<file path="config.mk">
export PLATFORM = ihp-sg13g2
export DESIGN_NAME = spi_host_flat
export DESIGN_NICKNAME = d
export VERILOG_FILES = /design/src/rtl/spi_host_pkg.sv /design/src/rtl/spi_host_if.sv /design/src/rtl/spi_host_div.sv /design/src/rtl/spi_host.sv /design/src/flat_wrapper.sv
export SDC_FILE = /design/constraint.sdc
export NUM_CORES = 1
export LEC_CHECK = 0
export ABC_AREA = 1
export BUFFER_PORTS_ARGS = -buffer_cell sg13g2_buf_2
export CORE_ASPECT_RATIO = 0.8
export CORE_MARGIN = 22
export CORE_UTILIZATION = 38
export CTS_CLUSTER_SIZE = 8
export DETAILED_ROUTE_END_ITERATION = 8
export GPL_ROUTABILITY_DRIVEN = 0
export GPL_TIMING_DRIVEN = 0
export SETUP_SLACK_MARGIN = 0.02
export SLEW_MARGIN = 20
export SYNTH_ARGS = -nofsm -noshare
export SYNTH_HDL_FRONTEND = slang
export SYNTH_SLANG_ARGS = --single-unit
export TNS_END_PERCENT = 1
</file>
<file path="constraint.sdc">
create_clock -name ck -period 1.6 [get_ports ck]
set_input_delay 0.16 -clock ck [delete_from_list [all_inputs] [get_ports ck]]
set_output_delay 0.16 -clock ck [all_outputs]
set_load 0.01 [all_outputs]
</file>
<file path="src/rtl/spi_host_pkg.sv">
// Shared types and constants for the SPI/QSPI host engine: FSM states,
// lane-enable patterns, SCK periods per byte and lane packing helpers.
package spi_host_pkg;

    typedef enum logic [2:0] {
        IDLE,
        SETUP,
        SHIFT,
        WAIT,
        HOLD,
        GAP
    } state_t;

    localparam logic [3:0] SE_SINGLE = 4'b0001;
    localparam logic [3:0] SE_QUAD_W = 4'hF;
    localparam logic [3:0] SE_OFF    = 4'h0;

    localparam int PERIODS_SINGLE = 8;
    localparam int PERIODS_QUAD   = 2;

    function automatic logic [3:0] lane_enable(input logic quad, input logic dir);
        return quad ? (dir ? SE_QUAD_W : SE_OFF) : SE_SINGLE;
    endfunction

    // Bits presented on the lanes for the leading end of a byte (MSB first).
    function automatic logic [3:0] lanes_out(input logic quad, input logic [7:0] b);
        return quad ? b[7:4] : {3'b000, b[7]};
    endfunction

    function automatic logic [7:0] shift_byte(input logic quad, input logic [7:0] b);
        return quad ? {b[3:0], 4'h0} : {b[6:0], 1'b0};
    endfunction

endpackage

</file>
<file path="src/rtl/spi_host_if.sv">
// Byte request / captured byte stream between a sequencer (master) and
// the SPI host engine (slave).
interface spi_host_if;
    logic       t_valid;
    logic       t_ready;
    logic [7:0] t_data;
    logic       t_last;
    logic       t_quad;
    logic       t_dir;
    logic       r_valid;
    logic [7:0] r_data;

    modport master (
        output t_valid, t_data, t_last, t_quad, t_dir,
        input  t_ready, r_valid, r_data
    );

    modport slave (
        input  t_valid, t_data, t_last, t_quad, t_dir,
        output t_ready, r_valid, r_data
    );
endinterface

</file>
<file path="src/rtl/spi_host_div.sv">
// SCK half-period counter: emits one-cycle rise/fall strobes every DIV
// enabled cycles, alternating, always starting with a low half.
module spi_host_div #(
    parameter int DIV = 2
) (
    input  logic ck,
    input  logic rst,
    input  logic clr,
    input  logic en,
    output logic rise,
    output logic fall
);
    localparam int CW = (DIV > 1) ? $clog2(DIV) : 1;

    logic [CW-1:0] cnt_reg;
    logic          phase_reg;
    logic          tick;

    assign tick = en && (cnt_reg == CW'(DIV - 1));
    assign rise = tick && !phase_reg;
    assign fall = tick && phase_reg;

    always_ff @(posedge ck) begin
        if (rst || clr) begin
            cnt_reg   <= '0;
            phase_reg <= 1'b0;
        end else if (en) begin
            if (tick) begin
                cnt_reg   <= '0;
                phase_reg <= !phase_reg;
            end else begin
                cnt_reg <= cnt_reg + 1'b1;
            end
        end
    end
endmodule

</file>
<file path="src/rtl/spi_host.sv">
// SPI mode 0 host engine, single-lane full duplex or quad-lane half duplex.
// Quad support is compiled in only when SPI_HOST_QUAD_EN is defined.
module spi_host
    import spi_host_pkg::*;
#(
    parameter int DIV = 2,
    parameter int CSS = 2,
    parameter int CSH = 2
) (
    input  logic       ck,
    input  logic       rst,
    spi_host_if.slave  bus,
    output logic       busy,
    output logic       p_ck,
    output logic       p_ncs,
    output logic [3:0] p_se,
    output logic [3:0] p_so,
    input  logic [3:0] p_si
);
    localparam int TW = 16;

    state_t     state_reg, state_next;
    logic [TW-1:0] timer_reg;
    logic [7:0] tx_reg, rx_reg;
    logic [2:0] per_cnt_reg;
    logic       quad_reg, last_reg;
    logic       p_ck_reg, p_ncs_reg, r_valid_reg;
    logic [3:0] p_se_reg, p_so_reg;
    logic [7:0] r_data_reg;

    logic       t_ready_next, load, byte_end, last_period;
    logic       quad_in, dir_in;
    logic       rise, fall;

`ifdef SPI_HOST_QUAD_EN
    assign quad_in = bus.t_quad;
    assign dir_in  = bus.t_dir;
`else
    logic unused_cfg;
    assign unused_cfg = ^{bus.t_quad, bus.t_dir};
    assign quad_in    = 1'b0;
    assign dir_in     = 1'b0;
`endif

    assign last_period = (per_cnt_reg == (quad_reg ? 3'(PERIODS_QUAD - 1)
                                                   : 3'(PERIODS_SINGLE - 1)));

    spi_host_div #(.DIV(DIV)) u_div (
        .ck   (ck),
        .rst  (rst),
        .clr  (state_next != state_reg),
        .en   (state_reg == SHIFT),
        .rise (rise),
        .fall (fall)
    );

    always_ff @(posedge ck) begin
        if (rst) begin
            state_reg <= IDLE;
            timer_reg <= '0;
        end else begin
            state_reg <= state_next;
            timer_reg <= (state_next != state_reg) ? '0 : timer_reg + 1'b1;
        end
    end

    always_comb begin
        state_next   = state_reg;
        t_ready_next = 1'b0;
        load         = 1'b0;
        byte_end     = 1'b0;
        case (state_reg)
            IDLE: begin
                t_ready_next = 1'b1;
                if (bus.t_valid) begin
                    load       = 1'b1;
                    state_next = SETUP;
                end
            end
            SETUP: if (timer_reg == TW'(CSS - 1)) state_next = SHIFT;
            SHIFT: begin
                // Byte boundary: the next byte is taken on the same edge as
                // the final SCK fall so back-to-back bytes have no SCK gap.
                if (fall && last_period) begin
                    byte_end = 1'b1;
                    if (last_reg) begin
                        state_next = HOLD;
                    end else begin
                        t_ready_next = 1'b1;
                        if (bus.t_valid) load = 1'b1;
                        else             state_next = WAIT;
                    end
                end
            end
            WAIT: begin
                t_ready_next = 1'b1;
                if (bus.t_valid) begin
                    load       = 1'b1;
                    state_next = SHIFT;
                end
            end
            HOLD: if (timer_reg == TW'(CSH - 1)) state_next = GAP;
            GAP:  if (timer_reg == TW'(DIV - 1)) state_next = IDLE;
            default: state_next = IDLE;
        endcase
    end

    always_ff @(posedge ck) begin
        if (rst) begin
            tx_reg      <= '0;
            rx_reg      <= '0;
            per_cnt_reg <= '0;
            quad_reg    <= 1'b0;
            last_reg    <= 1'b0;
            p_ck_reg    <= 1'b0;
            p_ncs_reg   <= 1'b1;
            p_se_reg    <= SE_OFF;
            p_so_reg    <= '0;
            r_valid_reg <= 1'b0;
            r_data_reg  <= '0;
        end else begin
            r_valid_reg <= byte_end;
            if (byte_end) r_data_reg <= rx_reg;

            if (load) begin
                tx_reg      <= shift_byte(quad_in, bus.t_data);
                p_so_reg    <= lanes_out(quad_in, bus.t_data);
                p_se_reg    <= lane_enable(quad_in, dir_in);
                quad_reg    <= quad_in;
                last_reg    <= bus.t_last;
                per_cnt_reg <= '0;
            end else if (fall) begin
                tx_reg      <= shift_byte(quad_reg, tx_reg);
                p_so_reg    <= lanes_out(quad_reg, tx_reg);
                per_cnt_reg <= per_cnt_reg + 1'b1;
            end

            if (rise) begin
                p_ck_reg <= 1'b1;
                rx_reg   <= quad_reg ? {rx_reg[3:0], p_si} : {rx_reg[6:0], p_si[1]};
            end else if (fall) begin
                p_ck_reg <= 1'b0;
            end

            if (state_reg == IDLE && load) p_ncs_reg <= 1'b0;
            if (state_reg == HOLD && state_next == GAP) begin
                p_ncs_reg <= 1'b1;
                p_se_reg  <= SE_OFF;
                p_so_reg  <= '0;
            end
        end
    end

    assign bus.t_ready = t_ready_next && !rst;
    assign bus.r_valid = r_valid_reg;
    assign bus.r_data  = r_data_reg;
    assign busy        = (state_reg != IDLE);
    assign p_ck        = p_ck_reg;
    assign p_ncs       = p_ncs_reg;
    assign p_se        = p_se_reg;
    assign p_so        = p_so_reg;
endmodule

</file>
<file path="src/flat_wrapper.sv">
// flat-port wrapper written by rule: the top's interface ports become plain ports
module spi_host_flat import spi_host_pkg::*;
#(
    parameter int DIV = 2,
    parameter int CSS = 2,
    parameter int CSH = 2
)
  (ck, rst, busy, p_ck, p_ncs, p_se, p_so, p_si, bus_t_valid, bus_t_data, bus_t_last, bus_t_quad, bus_t_dir, bus_t_ready, bus_r_valid, bus_r_data);
  spi_host_if bus_i ();
  input  logic ck;
  input  logic rst;
  output logic busy;
  output logic p_ck;
  output logic p_ncs;
  output logic [3:0] p_se;
  output logic [3:0] p_so;
  input  logic [3:0] p_si;
  input wire logic [$bits(bus_i.t_valid)-1:0] bus_t_valid;
  input wire logic [$bits(bus_i.t_data)-1:0] bus_t_data;
  input wire logic [$bits(bus_i.t_last)-1:0] bus_t_last;
  input wire logic [$bits(bus_i.t_quad)-1:0] bus_t_quad;
  input wire logic [$bits(bus_i.t_dir)-1:0] bus_t_dir;
  output wire logic [$bits(bus_i.t_ready)-1:0] bus_t_ready;
  output wire logic [$bits(bus_i.r_valid)-1:0] bus_r_valid;
  output wire logic [$bits(bus_i.r_data)-1:0] bus_r_data;
  assign bus_i.t_valid = bus_t_valid;
  assign bus_i.t_data = bus_t_data;
  assign bus_i.t_last = bus_t_last;
  assign bus_i.t_quad = bus_t_quad;
  assign bus_i.t_dir = bus_t_dir;
  assign bus_t_ready = bus_i.t_ready;
  assign bus_r_valid = bus_i.r_valid;
  assign bus_r_data = bus_i.r_data;
  spi_host #(.DIV(DIV), .CSS(CSS), .CSH(CSH)) u_core (.ck(ck), .rst(rst), .bus(bus_i), .busy(busy), .p_ck(p_ck), .p_ncs(p_ncs), .p_se(p_se), .p_so(p_so), .p_si(p_si));
endmodule
</file>
<file path="ihp-sg13g2_excerpts/config.mk">
# Excerpt of ihp-sg13g2/config.mk
# The design's config.mk overrides what is set with ?=.
export DONT_USE_CELLS += \
sg13g2_lgcp_1 \
sg13g2_sighold \
sg13g2_slgcp_1 \
sg13g2_dfrbp_2
export MIN_ROUTING_LAYER    ?= Metal2
export MAX_ROUTING_LAYER    ?= Metal5
</file>
<file path="ihp-sg13g2_excerpts/tech.lef">
# Excerpt of ihp-sg13g2/lef/sg13g2_tech.lef
LAYER Metal2
  TYPE ROUTING ;
  DIRECTION VERTICAL ;
  PITCH 0.48 ;
  WIDTH 0.20 ;
END Metal2
LAYER Metal3
  TYPE ROUTING ;
  DIRECTION HORIZONTAL ;
  PITCH 0.42 ;
  WIDTH 0.20 ;
END Metal3
LAYER Metal4
  TYPE ROUTING ;
  DIRECTION VERTICAL ;
  PITCH 0.48 ;
  WIDTH 0.20 ;
END Metal4
LAYER Metal5
  TYPE ROUTING ;
  DIRECTION HORIZONTAL ;
  PITCH 0.42 ;
  WIDTH 0.20 ;
END Metal5
# Excerpt of ihp-sg13g2/lef/sg13g2_stdcell.lef
SITE CoreSite
  CLASS CORE ;
  SIZE 0.48 BY 3.78 ;
END CoreSite
</file>
<file path="ihp-sg13g2_excerpts/setRC.tcl">
# Excerpt of ihp-sg13g2/setRC.tcl
# Resistance in kohm and capacitance in pF, per um of wire. Final timing uses extracted values instead.
set_layer_rc -layer Metal2 -resistance 2.53519E-03 -capacitance 1.69121E-04
set_layer_rc -layer Metal3 -resistance 1.54329E-03 -capacitance 1.82832E-04
set_layer_rc -layer Metal4 -resistance 6.31424E-04 -capacitance 1.66454E-04
set_layer_rc -layer Metal5 -resistance 6.84051E-04 -capacitance 8.57431E-05
set_wire_rc -signal -resistance 2.07259E-03 -capacitance 1.73072E-04
set_wire_rc -clock -resistance 2.48603E-03 -capacitance 1.44812E-04
</file>
<file path="ihp-sg13g2_excerpts/cells.lib">
/* An excerpt, not the whole library; the values are those that the flow read. Cells: for some kinds
   of gate, the type with the most total area after synthesis. It also covers part of the worst
   setup path after synthesis. Delay tables are given for some arcs of that path. Other cells,
   attributes and tables are omitted. */
/* ihp-sg13g2/lib/sg13g2_stdcell_typ_1p20V_25C.lib */
library (sg13g2_stdcell_typ_1p20V_25C) {
  delay_model : table_lookup;
  capacitive_load_unit (1,pf);
  leakage_power_unit : "1pW";
  time_unit : "1ns";
  voltage_unit : "1V";
  nom_temperature : 25;
  nom_voltage : 1.2;
  operating_conditions (sg13g2_stdcell_typ_1p20V_25C) {
    process : 1;
    temperature : 25;
    voltage : 1.2;
  }
  lu_table_template (TIMING_DELAY_7x7ds1) {
    variable_1 : input_net_transition;
    variable_2 : total_output_net_capacitance;
  }
  cell (sg13g2_a21oi_1) {
    area : 9.072;
    cell_leakage_power : 114.477;
    pin (Y) {
      direction : "output";
      function : "!((A1*A2)+B1)";
      max_capacitance : 0.3;
    }
    pin (A1) {
      direction : "input";
      capacitance : 0.00301392;
    }
    pin (A2) {
      direction : "input";
      capacitance : 0.00304949;
    }
    pin (B1) {
      direction : "input";
      capacitance : 0.00287829;
    }
  }
  cell (sg13g2_dfrbpq_1) {
    area : 48.9888;
    cell_leakage_power : 510.516;
    pin (Q) {
      direction : "output";
      function : "IQ";
      max_capacitance : 0.3;
    }
    pin (CLK) {
      direction : "input";
      capacitance : 0.00276968;
    }
    pin (D) {
      direction : "input";
      capacitance : 0.00141962;
    }
    pin (RESET_B) {
      direction : "input";
      capacitance : 0.00508666;
    }
    ff (IQ,IQN) {
      clear : "RESET_B'";
      clocked_on : "CLK";
      next_state : "D";
    }
  }
  cell (sg13g2_nand2_2) {
    area : 10.8864;
    pin (Y) {
      direction : "output";
      function : "!(A*B)";
      max_capacitance : 0.6;
      timing () {
        related_pin : "A";
        timing_sense : negative_unate;
        timing_type : combinational;
        cell_fall (TIMING_DELAY_7x7ds1) {
          index_1 ("0.0186, 0.0966, 0.174, 0.3294, 0.6408, 1.263, 2.5074");
          index_2 ("0.001, 0.0468, 0.078, 0.1296, 0.216, 0.36, 0.6");
          values ( \
            "0.027759, 0.128487, 0.194985, 0.3049, 0.488909, 0.795165, 1.30555", \
            "0.0486642, 0.169885, 0.237191, 0.347275, 0.531201, 0.837848, 1.34838", \
            "0.0604594, 0.205843, 0.277278, 0.388975, 0.572965, 0.879277, 1.39052", \
            "0.0763355, 0.262417, 0.345925, 0.467489, 0.655471, 0.962134, 1.4726", \
            "0.099341, 0.346731, 0.452737, 0.598365, 0.809961, 1.12933, 1.64114", \
            "0.131764, 0.467953, 0.607116, 0.796369, 1.05556, 1.42464, 1.97195", \
            "0.178595, 0.631576, 0.82412, 1.07624, 1.41814, 1.88283, 2.53313" \
          );
        }
      }
    }
    pin (A) {
      direction : "input";
      capacitance : 0.00559162;
    }
    pin (B) {
      direction : "input";
      capacitance : 0.00571313;
    }
  }
  cell (sg13g2_nor2_1) {
    area : 7.2576;
    cell_leakage_power : 82.9235;
    pin (Y) {
      direction : "output";
      function : "!(A+B)";
      max_capacitance : 0.3;
    }
    pin (A) {
      direction : "input";
      capacitance : 0.00304068;
    }
    pin (B) {
      direction : "input";
      capacitance : 0.00291906;
    }
  }
  cell (sg13g2_nor3_2) {
    area : 16.3296;
    pin (Y) {
      direction : "output";
      function : "!(A+B+C)";
      max_capacitance : 0.6;
      timing () {
        related_pin : "C";
        timing_sense : negative_unate;
        timing_type : combinational;
        cell_rise (TIMING_DELAY_7x7ds1) {
          index_1 ("0.0186, 0.0966, 0.174, 0.3294, 0.6408, 1.263, 2.5074");
          index_2 ("0.001, 0.0468, 0.078, 0.1296, 0.216, 0.36, 0.6");
          values ( \
            "0.0462979, 0.253526, 0.390759, 0.617562, 0.997037, 1.62928, 2.68308", \
            "0.0695274, 0.282839, 0.420789, 0.648393, 1.02916, 1.66096, 2.71514", \
            "0.0837911, 0.313448, 0.451341, 0.678827, 1.05892, 1.69223, 2.74592", \
            "0.103388, 0.372808, 0.514885, 0.74282, 1.1224, 1.75539, 2.80949", \
            "0.131708, 0.469908, 0.631673, 0.872589, 1.25616, 1.88833, 2.94145", \
            "0.171893, 0.606864, 0.806901, 1.08925, 1.50625, 2.1514, 3.20189", \
            "0.229713, 0.794729, 1.05377, 1.40776, 1.91268, 2.63493, 3.73142" \
          );
        }
      }
    }
    pin (A) {
      direction : "input";
      capacitance : 0.00575969;
    }
    pin (B) {
      direction : "input";
      capacitance : 0.0057518;
    }
    pin (C) {
      direction : "input";
      capacitance : 0.00557185;
    }
  }
  cell (sg13g2_o21ai_1) {
    area : 9.072;
    cell_leakage_power : 126.64;
    pin (Y) {
      direction : "output";
      function : "!((A1+A2)*B1)";
      max_capacitance : 0.3;
    }
    pin (A1) {
      direction : "input";
      capacitance : 0.00337155;
    }
    pin (A2) {
      direction : "input";
      capacitance : 0.0033406;
    }
    pin (B1) {
      direction : "input";
      capacitance : 0.00320963;
    }
  }
}
</file>
* The excerpt's cells in the synthesized netlist
Instances and area:
- dfrbpq_1 | number 53, area of all instances 2596.4 um2
- a21oi_1 | number 29, area of all instances 263.1 um2
- nor2_1 | number 36, area of all instances 261.3 um2
- o21ai_1 | number 27, area of all instances 244.9 um2
- nor3_2 | number 4, area of all instances 65.3 um2
- nand2_2 | number 4, area of all instances 43.5 um2
- types not in the excerpt (18) | number 133, area of all instances 1066.9 um2
- total | number 286, area of all instances 4541.4 um2

* Worst setup path after synthesis, arc by arc
Ideal clock, no wire load.
Launch: kind flip-flop to flip-flop, clock arrival at the launching flip-flop 0.0000 ns
Arc by arc:
- dfrbpq_1 | arc CLK -> Q, edge in and out rise -> rise, input transition 0.0000 ns, output load 0.0178 pF, arc delay 0.1962 ns
- nand2_2 | arc A -> Y, edge in and out rise -> fall, input transition 0.0817 ns, output load 0.0111 pF, arc delay 0.0704 ns
- nor3_2 | arc C -> Y, edge in and out fall -> rise, input transition 0.0553 ns, output load 0.0114 pF, arc delay 0.1050 ns
- nand4_1 | arc A -> Y, edge in and out rise -> fall, input transition 0.1114 ns, output load 0.0136 pF, arc delay 0.1932 ns
- nor3_2 | arc C -> Y, edge in and out fall -> rise, input transition 0.1895 ns, output load 0.0169 pF, arc delay 0.1668 ns
- nand4_1 | arc A -> Y, edge in and out rise -> fall, input transition 0.1607 ns, output load 0.0136 pF, arc delay 0.2106 ns
- nor3_2 | arc C -> Y, edge in and out fall -> rise, input transition 0.1967 ns, output load 0.0151 pF, arc delay 0.1591 ns
- nand2_2 | arc A -> Y, edge in and out rise -> fall, input transition 0.1516 ns, output load 0.0077 pF, arc delay 0.0774 ns
- nand2_2 | arc A -> Y, edge in and out fall -> rise, input transition 0.0575 ns, output load 0.0027 pF, arc delay 0.0326 ns
- nor2b_2 | arc B_N -> Y, edge in and out rise -> rise, input transition 0.0238 ns, output load 0.0014 pF, arc delay 0.0823 ns
End of the path: arrival 1.2936 ns, data required time 1.4810 ns, setup slack 0.1874 ns

==> run summary <==
CP max stage cell: dfrbpq_2
Vias in the first global route: 2196
Worst R2R Start: u_core.timer_reg[0]
Worst hold start: rst
Number of cells on the critical path: 9
Skew final: 5.811 ps
Commonest non-fill, non-tap cell in the layout: tiehi
CP bufs+invs: 0
Core Box Area: 0.01152 mm^2
CTS Buf Count: 9
DP Worst Slack: -278.7 ps
Pwr per Cell Area: 458.9 mW/mm^2
Unique masters post-synth: 24
GRT Residual Overflow: 0
Total Routed Length: 8076 um
Avg WL per Cell: 19.65 um
Slew Limit Fails: 0
Crit end category: flop
Utilization after layout: 48.82%
Max-fanout violation count: 0
IO Count: 39
Die Footprint: 0.02357 mm^2
Area delta synth->final: 23.85%
Critical path peak fanout: 5
Run status: completed
Yosys reg bits: 53
Worst relative slew slack: 90.17%
Crit path max-delay family: simple AND/OR/NAND/NOR gates
Crit path required time: 1720 ps
Reg clk slew, reported paths: 50 ps
Vias per cell: 5.161
Vias after detailed routing: 2121
Initial core utilization: 39.42%
Root buf cell: buf_4
Die Width: 166.2 um
Worst-skew pair later-pin latency: 240 ps
Std cell rows: 25
Port bufs: 27
ANT nets after route: 0
Worst reg-to-reg path cell count: 9
Antenna violations before repair: 0
Syn avg cell area: 15.88 um^2
TritonRoute pass-1 iters: 4
Hold Path Cell Cnt: 2
Sequential-to-total area share from yosys stat: 57.17%
Number of max-cap violations: 0
Post-Syn Instances: 286
Worst slew pin tran: 246.4 ps
Post-Layout Cell Count: 411
Share of cells above drive strength 1: 16.55%
# clock sinks: 53
Hold WC Path Type: primary input to flop
Count of final setup violators: 0
Worst Setup Slack, final: 89.81 ps
Ys Warns: 1
Flop-to-flop setup slack: 90 ps
Initial DRC count: 95
Final net count: 428
Largest register FFs: 16
Hold Path Sink: u_core.tx_reg[7]
Startpoint Class: flop
CTS tree: built
Final hold vios: 0
Max VDD drop: 6.102 mV
# diodes: 0
CP max stage delay: 220 ps
RSZ-0062 raised after global routing: true
Crit path kind: flop to flop
Mapped Area: 0.004541 mm^2
First-pass GRT wire length: 12760 um
Die height: 141.8 um
Remaining DRCs: 0
Tot GR Track Use: 4.770%
Fmax: 662.2 MHz
Well Taps: 0
Leak: 385.1 nW
Crit path time final: 1510 ps
RR Endpoint: u_core.timer_reg[15]
Largest net degree at the start of global routing: 9
Dpl cells: 378
Final period utilization: 94.39%
Critical Path AT: 1630 ps
Clock tree buffer depth: 2
Most frequent cells in the layout: 53 x tiehi, 49 x dfrbpq_1, 38 x inv_1
H-tree depth: 3
CP cell instances: nand2_2 -> nor3_2 -> nand4_1 -> nor3_2 -> nand4_1 -> nor3_2 -> nand2_2 -> nand2_2 -> nor2b_2
DP HPWL: 6082 um
Tot Pwr: 0.002581 W
-- kinds of logic after synthesis --
family	share of synthesized area, %
AND/OR/NAND/NOR	22.49
AO/OA/AOI/OAI	12.47
flip-flops	57.17
buffers and inverters	6.912
XOR/XNOR	0.6392
other	0.3196
-- area by class of cell --
class,instances,area (um^2)
Fill cell,704,5897
Sequential cell,53,2604
Multi-Input combinational cell,179,1651
Timing Repair Buffer,56,473.6
Tie cell,59,428.2
Inverter,38,215.9
Clock buffer,9,130.6
Buffer,14,105.2
Clock inverter,3,16.33
-- repair_timing --
item	in CTS	in global routing
resized for setup	7	13
setup buffers	6	15
pin swaps	6	15
cloned	0	0
hold buffers	0	0
setup endpoints to repair	36	28
-- Yosys cell counts, drive strengths merged --
library cell,count,area share (%)
and2,6,1.2
nand2,21,3.7
tiehi,1,0.16
o21ai,27,5.4
inv,38,4.6
a21oi,29,5.8
nor2b,8,1.7
dfrbpq,53,57
nor3,26,5.8
nand3,11,2.2
buf,14,2.3
tielo,1,0.16
xnor2,2,0.64
nand2b,3,0.72
nor2,38,6.2
a221oi,4,1.3
nand4,4,0.96
-- per-layer routing --
| metal | global-route usage, % | part of all wire [%] | wire, um | up-vias |
|---|---|---|---|---|
| Metal1 | - | - | - | 1171 |
| Metal3 | 8.078 | 45 | 3670 | 24 |
| Metal5 | 0 | 0.062 | 5 | - |
| Metal2 | 11.43 | 54 | 4341 | 924 |
| Metal4 | 0 | 0.72 | 58 | 2 |
-- where the power goes --
group	switching, W	total (W)	internal, W
sequential	0.0000197	0.00186	0.00184
clock	0.000284	0.000498	0.000213
combinational	0.000137	0.000222	0.0000856
-- stage by stage --
stage | hold WS, ps | TNS [ps] | instance area, um^2
after floorplan | 218.7 | 0 | 4955
after global placement | 285.0 | -1480 | 5200
after detailed placement | 287.9 | -3774 | 5258
after CTS | 60.75 | -15.18 | 5467
after global routing | 43.36 | -55.17 | 5625
final | 68.39 | 0 | 5625
-- worst max-delay path by stage --
stage / startpoint / to / slack, ps
detailed placement: u_core.state_reg[1] / u_core.p_so[0] / -280
global route: u_core.timer_reg[0] / u_core.timer_reg[15] / -30
CTS: u_core.state_reg[1] / u_core.timer_reg[13] / -20
global placement: u_core.state_reg[1] / u_core.timer_reg[12] / -130
floorplan: u_core.timer_reg[0] / u_core.timer_reg[15] / 190
finish: u_core.timer_reg[0] / u_core.timer_reg[15] / 90
No activity file was read; power rests on OpenSTA's default activity.
